<file path="src/rtl/lc3_pkg.sv">
// Shared LC-3 definitions: widths, opcodes, FSM states and small datapath helpers.
package lc3_pkg;
  localparam int WORD_WIDTH = 16;
  localparam int REG_COUNT  = 8;

  typedef logic [WORD_WIDTH-1:0] word_t;

  localparam logic [3:0] OP_BR  = 4'h0;
  localparam logic [3:0] OP_ADD = 4'h1;
  localparam logic [3:0] OP_LD  = 4'h2;
  localparam logic [3:0] OP_ST  = 4'h3;
  localparam logic [3:0] OP_AND = 4'h5;
  localparam logic [3:0] OP_LDR = 4'h6;
  localparam logic [3:0] OP_STR = 4'h7;
  localparam logic [3:0] OP_NOT = 4'h9;
  localparam logic [3:0] OP_JMP = 4'hC;
  localparam logic [3:0] OP_LEA = 4'hE;

  typedef enum logic [2:0] {
    S_FETCH, S_DECODE, S_EXEC, S_MEM, S_WB, S_HALT
  } state_t;

  // Sign-extend the low 'bits' bits of v to a full word.
  function automatic word_t sext(input word_t v, input int unsigned bits);
    logic signed [WORD_WIDTH-1:0] t;
    t = v << (WORD_WIDTH - bits);
    return t >>> (WORD_WIDTH - bits);
  endfunction

  function automatic logic [2:0] nzp(input word_t v);
    return v[WORD_WIDTH-1] ? 3'b100 : ((v == '0) ? 3'b010 : 3'b001);
  endfunction
endpackage

</file>
<file path="src/rtl/lc3_mem_if.sv">
// Unified memory port: single request/ready transaction, core is master.
interface lc3_mem_if;
  import lc3_pkg::*;
  logic  mem_req;
  logic  mem_we;
  word_t mem_addr;
  word_t mem_wdata;
  word_t mem_rdata;
  logic  mem_ready;

  modport master (output mem_req, mem_we, mem_addr, mem_wdata,
                  input  mem_rdata, mem_ready);
  modport slave  (input  mem_req, mem_we, mem_addr, mem_wdata,
                  output mem_rdata, mem_ready);
endinterface

</file>
<file path="src/rtl/lc3_regfile.sv">
// 8x16 register file: two async read ports, one sync write port, async clear.
module lc3_regfile
  import lc3_pkg::*;
(
  input  logic       clk,
  input  logic       rst,
  input  logic       we,
  input  logic [2:0] wrAddr,
  input  word_t      wrData,
  input  logic [2:0] rdAddrA,
  input  logic [2:0] rdAddrB,
  output word_t      rdDataA,
  output word_t      rdDataB
);
  word_t regs [REG_COUNT];

  always_ff @(posedge clk or negedge rst) begin
    if (!rst) begin
      for (int i = 0; i < REG_COUNT; i++) regs[i] <= '0;
    end else if (we) begin
      regs[wrAddr] <= wrData;
    end
  end

  assign rdDataA = regs[rdAddrA];
  assign rdDataB = regs[rdAddrB];
endmodule

</file>
<file path="src/rtl/lc3_multicycle_core.sv">
// Multi-cycle LC-3 core: FETCH/DECODE/EXEC/MEM/WB sequencer over one shared memory port.
module lc3_multicycle_core
  import lc3_pkg::*;
#(
  parameter word_t START_ADDR = 16'h3000,
  parameter bit    EXT_ISA    = 1'b1
) (
  input  logic         clk,
  input  logic         rst,
  lc3_mem_if.master    mem,
  output word_t        pc,
  output logic [2:0]   cc,
  output logic         halted
);
  state_t     state;
  word_t      ir, aReg, bReg, aluOut, mdr;
  word_t      rdDataA, rdDataB, wbData, opB, off9, off6;
  logic [3:0] op;
  logic [2:0] rdAddrB;
  logic       isLoad, isStore, legal;

  assign op      = ir[15:12];
  assign isLoad  = (op == OP_LD) || (op == OP_LDR);
  assign isStore = (op == OP_ST) || (op == OP_STR);
  assign rdAddrB = isStore ? ir[11:9] : ir[2:0];
  assign wbData  = isLoad ? mdr : aluOut;
  assign off9    = sext(word_t'(ir[8:0]), 9);
  assign off6    = sext(word_t'(ir[5:0]), 6);
  assign opB     = ir[5] ? sext(word_t'(ir[4:0]), 5) : bReg;

  always_comb begin
    legal = 1'b0;
    case (op)
      OP_ADD, OP_AND, OP_NOT, OP_LD, OP_ST, OP_JMP: legal = 1'b1;
      OP_BR, OP_LEA, OP_LDR, OP_STR:                legal = EXT_ISA;
      default:                                      legal = 1'b0;
    endcase
  end

  // Request is held low during reset so an in-flight store is dropped.
  assign mem.mem_req   = rst && ((state == S_FETCH) || (state == S_MEM));
  assign mem.mem_we    = (state == S_MEM) && isStore;
  assign mem.mem_addr  = (state == S_MEM) ? aluOut : pc;
  assign mem.mem_wdata = bReg;

  lc3_regfile u_rf (
    .clk     (clk),
    .rst     (rst),
    .we      (state == S_WB),
    .wrAddr  (ir[11:9]),
    .wrData  (wbData),
    .rdAddrA (ir[8:6]),
    .rdAddrB (rdAddrB),
    .rdDataA (rdDataA),
    .rdDataB (rdDataB)
  );

  always_ff @(posedge clk or negedge rst) begin
    if (!rst) begin
      state  <= S_FETCH;
      pc     <= START_ADDR;
      ir     <= '0;
      aReg   <= '0;
      bReg   <= '0;
      aluOut <= '0;
      mdr    <= '0;
      cc     <= 3'b010;
      halted <= 1'b0;
    end else begin
      case (state)
        S_FETCH: if (mem.mem_ready) begin
          ir    <= mem.mem_rdata;
          pc    <= pc + 16'd1;
          state <= S_DECODE;
        end
        S_DECODE: if (!legal) begin
          state  <= S_HALT;
          halted <= 1'b1;
        end else begin
          aReg  <= rdDataA;
          bReg  <= rdDataB;
          state <= S_EXEC;
        end
        S_EXEC: begin
          state <= S_WB;
          case (op)
            OP_ADD: aluOut <= aReg + opB;
            OP_AND: aluOut <= aReg & opB;
            OP_NOT: aluOut <= ~aReg;
            OP_LEA: aluOut <= pc + off9;
            OP_LD, OP_ST: begin
              aluOut <= pc + off9;
              state  <= S_MEM;
            end
            OP_LDR, OP_STR: begin
              aluOut <= aReg + off6;
              state  <= S_MEM;
            end
            OP_JMP: begin
              pc    <= aReg;
              state <= S_FETCH;
            end
            OP_BR: begin
              if ((ir[11:9] & cc) != 3'b000) pc <= pc + off9;
              state <= S_FETCH;
            end
            default: state <= S_HALT;
          endcase
        end
        S_MEM: if (mem.mem_ready) begin
          if (isLoad) begin
            mdr   <= mem.mem_rdata;
            state <= S_WB;
          end else begin
            state <= S_FETCH;
          end
        end
        S_WB: begin
          // LEA computes an address, so it leaves the flags alone.
          if (op != OP_LEA) cc <= nzp(wbData);
          state <= S_FETCH;
        end
        default: state <= S_HALT;
      endcase
    end
  end
endmodule

</file>
<file path="src/flat_wrapper.sv">
// flat-port wrapper written by rule: the top's interface ports become plain ports
module lc3_multicycle_core_flat import lc3_pkg::*;
#(
  parameter word_t START_ADDR = 16'h3000,
  parameter bit    EXT_ISA    = 1'b1
)
  (clk, rst, pc, cc, halted, mem_mem_req, mem_mem_we, mem_mem_addr, mem_mem_wdata, mem_mem_rdata, mem_mem_ready);
  lc3_mem_if mem_i ();
  input  logic clk;
  input  logic rst;
  output word_t pc;
  output logic [2:0] cc;
  output logic halted;
  output wire logic [$bits(mem_i.mem_req)-1:0] mem_mem_req;
  output wire logic [$bits(mem_i.mem_we)-1:0] mem_mem_we;
  output wire logic [$bits(mem_i.mem_addr)-1:0] mem_mem_addr;
  output wire logic [$bits(mem_i.mem_wdata)-1:0] mem_mem_wdata;
  input wire logic [$bits(mem_i.mem_rdata)-1:0] mem_mem_rdata;
  input wire logic [$bits(mem_i.mem_ready)-1:0] mem_mem_ready;
  assign mem_mem_req = mem_i.mem_req;
  assign mem_mem_we = mem_i.mem_we;
  assign mem_mem_addr = mem_i.mem_addr;
  assign mem_mem_wdata = mem_i.mem_wdata;
  assign mem_i.mem_rdata = mem_mem_rdata;
  assign mem_i.mem_ready = mem_mem_ready;
  lc3_multicycle_core #(.START_ADDR(START_ADDR), .EXT_ISA(EXT_ISA)) u_core (.clk(clk), .rst(rst), .mem(mem_i), .pc(pc), .cc(cc), .halted(halted));
endmodule
</file>
<file path="config.mk">
export PLATFORM = ihp-sg13g2
export DESIGN_NAME = lc3_multicycle_core_flat
export DESIGN_NICKNAME = d
export VERILOG_FILES = /design/src/rtl/lc3_pkg.sv /design/src/rtl/lc3_mem_if.sv /design/src/rtl/lc3_regfile.sv /design/src/rtl/lc3_multicycle_core.sv /design/src/flat_wrapper.sv
export SDC_FILE = /design/constraint.sdc
export NUM_CORES = 1
export LEC_CHECK = 0
export BUFFER_PORTS_ARGS = -buffer_cell sg13g2_buf_2
export CAP_MARGIN = 20
export CORE_AREA = 18 18 276 279
export CTS_CLUSTER_DIAMETER = 40
export DETAILED_ROUTE_END_ITERATION = 8
export DIE_AREA = 0 0 294 297
export GPL_TIMING_DRIVEN = 1
export SKIP_LAST_GASP = 1
export SYNTH_ARGS = -nofsm -noshare
export SYNTH_HDL_FRONTEND = slang
export SYNTH_SLANG_ARGS = --single-unit
</file>
<file path="constraint.sdc">
create_clock -name clk -period 4.15 [get_ports clk]
set_input_delay 0.415 -clock clk [delete_from_list [all_inputs] [get_ports clk]]
set_output_delay 0.415 -clock clk [all_outputs]
set_load 0.01 [all_outputs]
</file>
==> metrics.txt, run 1 <==
Tap Cells 0; total number of vias 12,294; pins over their fanout limit 0; Slowest-stage cell, CP nand3_1; die height a little under 300 µm; skew final between 10 and 15 ps; HPWL after DPL around 46,000 µm; worst setup path class flip-flop to flip-flop; total gr overflow 0; largest net degree at the start of global routing 9; Syn Area/Cell 16.4 µm²; Buffers & Inverters on Critical Path 1; leading register cell type out of synthesis dfrbpq_1; post-DR wirelength/cell 33.6 µm; Compound-Gate Fraction of Synth Area 0.156; Hold Violations, Final 0; nature of the critical path endpoint flip-flop; CP startpoint u_core.ir[13]; RSZ-0062 raised after global routing false; Top Layer Used Metal5; IO Count 73; Num CTS Buffers 57; IO Port Bufs slightly above 70; simple-gate share of the synthesized area 0.162; Rows 68; wl on Metal2 30,200 µm; Mapped Cells 1,598; leakage power about 2500 nW; flop2flop setup slack roughly 1500 ps; most frequent cells in the layout dfrbpq_1 (231), o21ai_1 (223), nand2_1 (206); syn nets 1,617; Slew Limit Fails 0; worst endpoint required time 4360 ps; mux cell area share after synthesis 0.147; crit start category flip-flop; initial antenna violation count 0; Total GRT Usage 0.0862; GPL Wtd Cong 0.483; yosys warns 1; postcts setup bufs 0; total negative slack 0 ps; Worst Hold Class input pin to flip-flop; final setup vio count 0; Clock Tree Root buf_8; Power Density 209 nW/µm²; sequential share of the synthesized area 0.431; Least-Margin Pin Slew 549 ps; status completed; crit-path max FO 7; Relative slew margins 0.781; Reg clk slew, reported paths approximately 30 ps; CP Capture Point u_core.aluOut[15]; post-route antenna net violation count 0; CP arrival 2900 ps; CP top delay family simple AND/OR/NAND/NOR gates; PostCTS Resize Cnt 0; Metal3 Wirelength 26,600 µm; worst skew pair latency 330 ps; share of layout cells above drive strength 1 0.102; final layout net count 1,727; Reg2Reg Capture Point u_core.aluOut[15]; Die Footprint 87,300 µm²; worst flop-to-flop path startpoint u_core.ir[13]; Layout area overhead 12.1%; Die X ~290 µm; Post-Route WL 58,600 µm; total of max-cap violations 0; Num Clock Sinks approximately 230; Cells after DPL 1,649; Cell variety after synth 39; hold_buf cts 0; n_diodes 0; crit-path max cell delay 310 ps; vias in the first global route 12,234; DRC viols 0; CTS tree done; XOR/XNOR share of the synthesized area 0.0254; Max IR drop VDD 10.3 mV; DR pass1 iterations 5; largest family of logic cells by synthesized area simple AND/OR/NAND/NOR gates; minimum clock period 2690 ps; cells along the critical path nand2b_1 -> nor3_2 -> buf_1 -> mux2_2 -> a221oi_1 -> a221oi_1 -> nand3_1 -> a21o_1 -> nand3_1 -> o21ai_1 -> a21oi_1 -> or4_1; WL Metal4 1840 µm; core area 66,300 µm²; Initial DRC Count approximately 680; final non-filler cell total 1,743; first-pass GRT wire length 88,700 µm; H-Tree Depth 3; Seq cells post-synth 231; Mapped Area 26,300 µm²; vias per std cell 7.05; fmax 0.372 GHz; Starting Density 0.396; Longest Clk Path Bufs 3; commonest non-fill, non-tap cell in the layout dfrbpq_1; Worst path depth 12; worst r2r path cells 12; final period utilization 0.647
[tightest hold or removal path, cell delays in order]
cell,delay (ps)
buf_2,70
nand2_1,40
o21ai_1,40
[sequential cells by signal (all words and copies together) (netlist names)]
name / cells
u_core.pc: 16
u_core.ir: 16
u_core.mdr: 16
u_core.halted: 1
u_core.aReg: 16
u_core.mem.mem_wdata: 16
u_core.aluOut: 16
u_core.u_rf.regs: 128
u_core.state: 3
u_core.cc: 3
[cell usage after synthesis, types with 30 or more instances]
cell type	instances	area [µm²]
a21oi_1	135	1220
a221oi_1	32	464
buf_1	153	1110
dfrbpq_1	231	11300
inv_1	39	212
mux2_1	76	1380
mux4_1	64	2440
nand2_1	206	1500
nand3_1	39	354
nor2_1	111	806
nor2b_1	49	445
o21ai_1	223	2020
xnor2_1	30	435
[cell families after synthesis]
group | count (synthesis)
flops | 231
xor+xnor | 46
mux | 142
simple gates | 512
compound gates | 423
buf+inv | 244
[through the flow]
| step | hold slack (ps) | setup WS (ps) | area [µm²] | power, W | utilization |
|---|---|---|---|---|---|
| final | 269 | 1460 | 29400 | 0.00617 | 0.444 |
| after global routing | 247 | 1330 | 29400 | 0.00628 | 0.444 |
| after CTS | 251 | 1550 | 29400 | 0.00617 | 0.444 |
| after detailed placement | 277 | 1550 | 26400 | 0.00307 | 0.398 |
| after global placement | 274 | 1650 | 26400 | 0.00307 | 0.398 |
| after floorplan | 272 | 2090 | 26300 | 0.00302 | - |
[worst min path at each step]
| stage | endpoint | slack [ps] | start | cells past startpoint |
|---|---|---|---|---|
| after global routing | u_core.ir[15] | 250 | mem_mem_rdata[15] | 3 |
| after global placement | u_core.aReg[1] | 270 | u_core.aReg[1] | 2 |
| final | u_core.ir[6] | 270 | mem_mem_rdata[6] | 3 |
| after CTS | u_core.ir[15] | 250 | mem_mem_rdata[15] | 3 |
| after detailed placement | u_core.halted | 280 | u_core.halted | 1 |
| after floorplan | u_core.u_rf.regs[63] | 270 | u_core.u_rf.regs[63] | 2 |
[routing by layer]
metal   vias to the layer above  global-route usage
Metal1                     6058                   -
Metal2                     5923               0.208
Metal3                      311               0.141
Metal4                        2             0.00183
Metal5                        -                   0
[where the power goes]
part | internal [W] | switching (W)
Clock | 0.00221 | 0.000912
Combinational | 0.00000939 | 0.0000372
Sequential | 0.00299 | 0
Total | 0.00522 | 0.000949
[layout make-up]
cell class | instances | area, µm²
Timing Repair Buffer | 256 | 1990
Inverter | 39 | 212
Clock inverter | 23 | 198
Multi-Input combinational cell | 1123 | 12900
Clock buffer | 71 | 2850
Sequential cell | 231 | 11300
Fill cell | 3984 | 36800
Note: power is estimated with default switching activity, not from simulation.
==> inputs of run 2 (changes only) <==
- clock period: 4.15 -> 2.5 ns (I/O delays scaled with it)
==> run 2 against run 1 <==
Wire length is 1.8% higher. Critical path depth is 1 higher. Largest power group unchanged. Hold slack worse by 150 ps. Highest routed layer unchanged. Die area stayed put. Sequential power is 66% higher. Power is 70% higher.
==> metrics.txt, run 2 (synthesized netlist as in run 1, its figures left out) <==
Num CTS Buffers 57 (unchanged); fin util 0.452 (+0.00778); Num Clock Sinks 231 (unchanged); Slew Limit Fails 0 (unchanged); Relative slew margins 0.768 (-0.0128); Metal3 Wirelength 27,200 µm (+2.2%); final layout net count 1,758 (+1.8%); crit-path max cell delay 240 ps (-70 ps); die height 297 µm (unchanged); Slowest-stage cell, CP dfrbpq_1; vias per std cell 7.02 (-0.44%); commonest non-fill, non-tap cell in the layout dfrbpq_1; CP startpoint u_core.ir[14]; RSZ-0062 raised after global routing true; CTS tree done; IO Port Bufs 72 (unchanged); Initial DRC Count 908 (+33%); initial antenna violation count 0 (unchanged); share of layout cells above drive strength 1 0.117 (+0.0151); hold_buf cts 0 (unchanged); Longest Clk Path Bufs 3 (unchanged); max reg flops 128 (unchanged); final period utilization 0.928 (+0.280); Least-Margin Pin Slew 582 ps (+32.2 ps); Total GRT Usage 0.0876 (+0.00144); CP arrival 2520 ps (-380 ps); worst setup path class flip-flop to flip-flop; worst flop-to-flop path startpoint u_core.ir[14]; DRC viols 0 (unchanged); HP Start mem_mem_rdata[14]; vias in the first global route 12,154 (-0.65%); pins over their fanout limit 0 (unchanged); most frequent cells in the layout dfrbpq_1 (231), o21ai_1 (223), nand2_1 (206); minimum clock period 2320 ps (-368 ps); Int Power 0.00886 W (+70%); Die X 294 µm (unchanged); IO Count 73 (unchanged); DR pass1 iterations 5 (unchanged); core area 66,300 µm² (unchanged); Starting Density 0.396 (unchanged); crit start category flip-flop; skew final 9.50 ps (-3.23 ps); GPL Wtd Cong 0.503 (+4.2%); Hold Violations, Final 0 (unchanged); H-Tree Depth 3 (unchanged); Layout area overhead 14.1%; Power Density 349 nW/µm² (+67%); final setup vio count 0 (unchanged); n_diodes 0 (unchanged); worst skew pair latency 320 ps (about the same); Reg clk slew, reported paths 20 ps (about the same); Post-Route WL 59,700 µm (+1.8%); total of max-cap violations 0 (unchanged); Rows 68 (unchanged); Reg power frac 0.475 (-0.011); WL Metal4 2880 µm (+57%); largest net degree at the start of global routing 9 (unchanged); status completed; post-DR wirelength/cell 33.6 µm (about the same); post-route antenna net violation count 0 (unchanged); HPWL after DPL 47,200 µm (+2.4%); Comb pwr share 0.008 (about the same); total gr overflow 0 (unchanged); final non-filler cell total 1,775 (+1.8%); cells along the critical path or2_1 -> nor3_2 -> buf_2 -> a221oi_1 -> a21o_1 -> a221oi_1 -> buf_1 -> o21ai_1 -> nand3_1 -> buf_4 -> mux2_1 -> nor4_1 -> nor3_1; Max IR drop VDD 8.30 mV (-20%); nature of the critical path endpoint flip-flop; Most Frequent Cell on Critical Path a221oi_1; Cells after DPL 1,678 (+1.8%); crit-path max FO 8 (+1); Die Footprint 87,300 µm² (unchanged); switching power 0.00159 W (+68%); Top reg by flops u_core.u_rf.regs; flop2flop setup slack 180 ps (-1280 ps); first-pass GRT wire length 89,600 µm (+1.1%); total number of vias 12,465 (+1.4%); Tap Cells 0 (unchanged); Worst Hold Class input pin to flip-flop; fmax 0.431 GHz (+16%); worst endpoint required time 2700 ps (-1660 ps); switching part of the total 0.152 (-0.00170); leakage power 2460 nW (-0.37%); clock network power share 0.517 (+0.010); Clock Tree Root buf_8; wl on Metal2 29,600 µm (-2.0%)
-- run 2: cell count changes in the layout (fill, tap and decap cells not counted), sizes merged --
cell / previous run / this run
inv: 62 / 58
buf: 327 / 363
-- run 2: worst paths after layout --
path	end	cells after the start
min reg2reg	u_core.halted	1
max in group asynchronous	u_core.u_rf.regs[26]	4
min	u_core.ir[14]	3
max reg2reg	u_core.aluOut[13]	13
min in group asynchronous	u_core.u_rf.regs[52]	2
max	u_core.aluOut[13]	13
-- run 2: repair_timing --
action	CTS	global route
setup buffers	0	2
resized for setup	0	1
setup endpoints to repair	0	3
-- run 2: area by class of cell --
type                    instances  area (µm²)
fillers                      3902       36300
clock buffers                  76        3010
multi-input cells            1123       12900
inverters                      39         212
clock inverters                19         178
repair buffers                287        2360
flip-flops and latches        231       11300
-- run 2: through the flow --
stage / instance area [µm²] / total power (W) / setup slack (ps) / TNS (ps) / hold WS, ps
5_1_grt: 30000 / 0.0106 / -13.9 / -13.9 / 89.1
2_1_floorplan: 26300 / 0.00502 / 437 / 0 / 272
3_5_place_dp: 26700 / 0.00509 / 70.5 / 0 / 279
6_report: 30000 / 0.0105 / 181 / 0 / 120
4_1_cts: 29900 / 0.0105 / 64.0 / 0 / 82.2
3_3_place_gp: 26700 / 0.00509 / 72.1 / 0 / 278
-- run 2: metal layers --
| layer | vias to the layer above | global-route usage | part of all wire |
|---|---|---|---|
| Metal1 | 6131 | - | - |
| Metal2 | 5875 | 0.209 | 0.50 |
| Metal3 | 446 | 0.145 | 0.46 |
| Metal4 | 13 | 0.00261 | 0.048 |
| Metal5 | - | 0 | 0.00085 |
-- run 2: power by group through the flow --
stage	registers, W	logic, W	clock network [W]
floorplan	0.00501	0.000000950	0
global placement	0.00501	0.0000799	0
detailed placement	0.00501	0.0000809	0
CTS	0.00497	0.0000812	0.00542
global route	0.00497	0.0000881	0.00558
finish	0.00497	0.0000807	0.00540
-- run 2: worst max-delay path, delay by kind of cell (launching register included) --
family / cells / cell delay, ps
flip-flops: 1 / 240
multiplexers: 1 / 150
AO/OA/AOI/OAI: 4 / 580
AND/OR/NAND/NOR: 5 / 700
buffers and inverters: 3 / 520
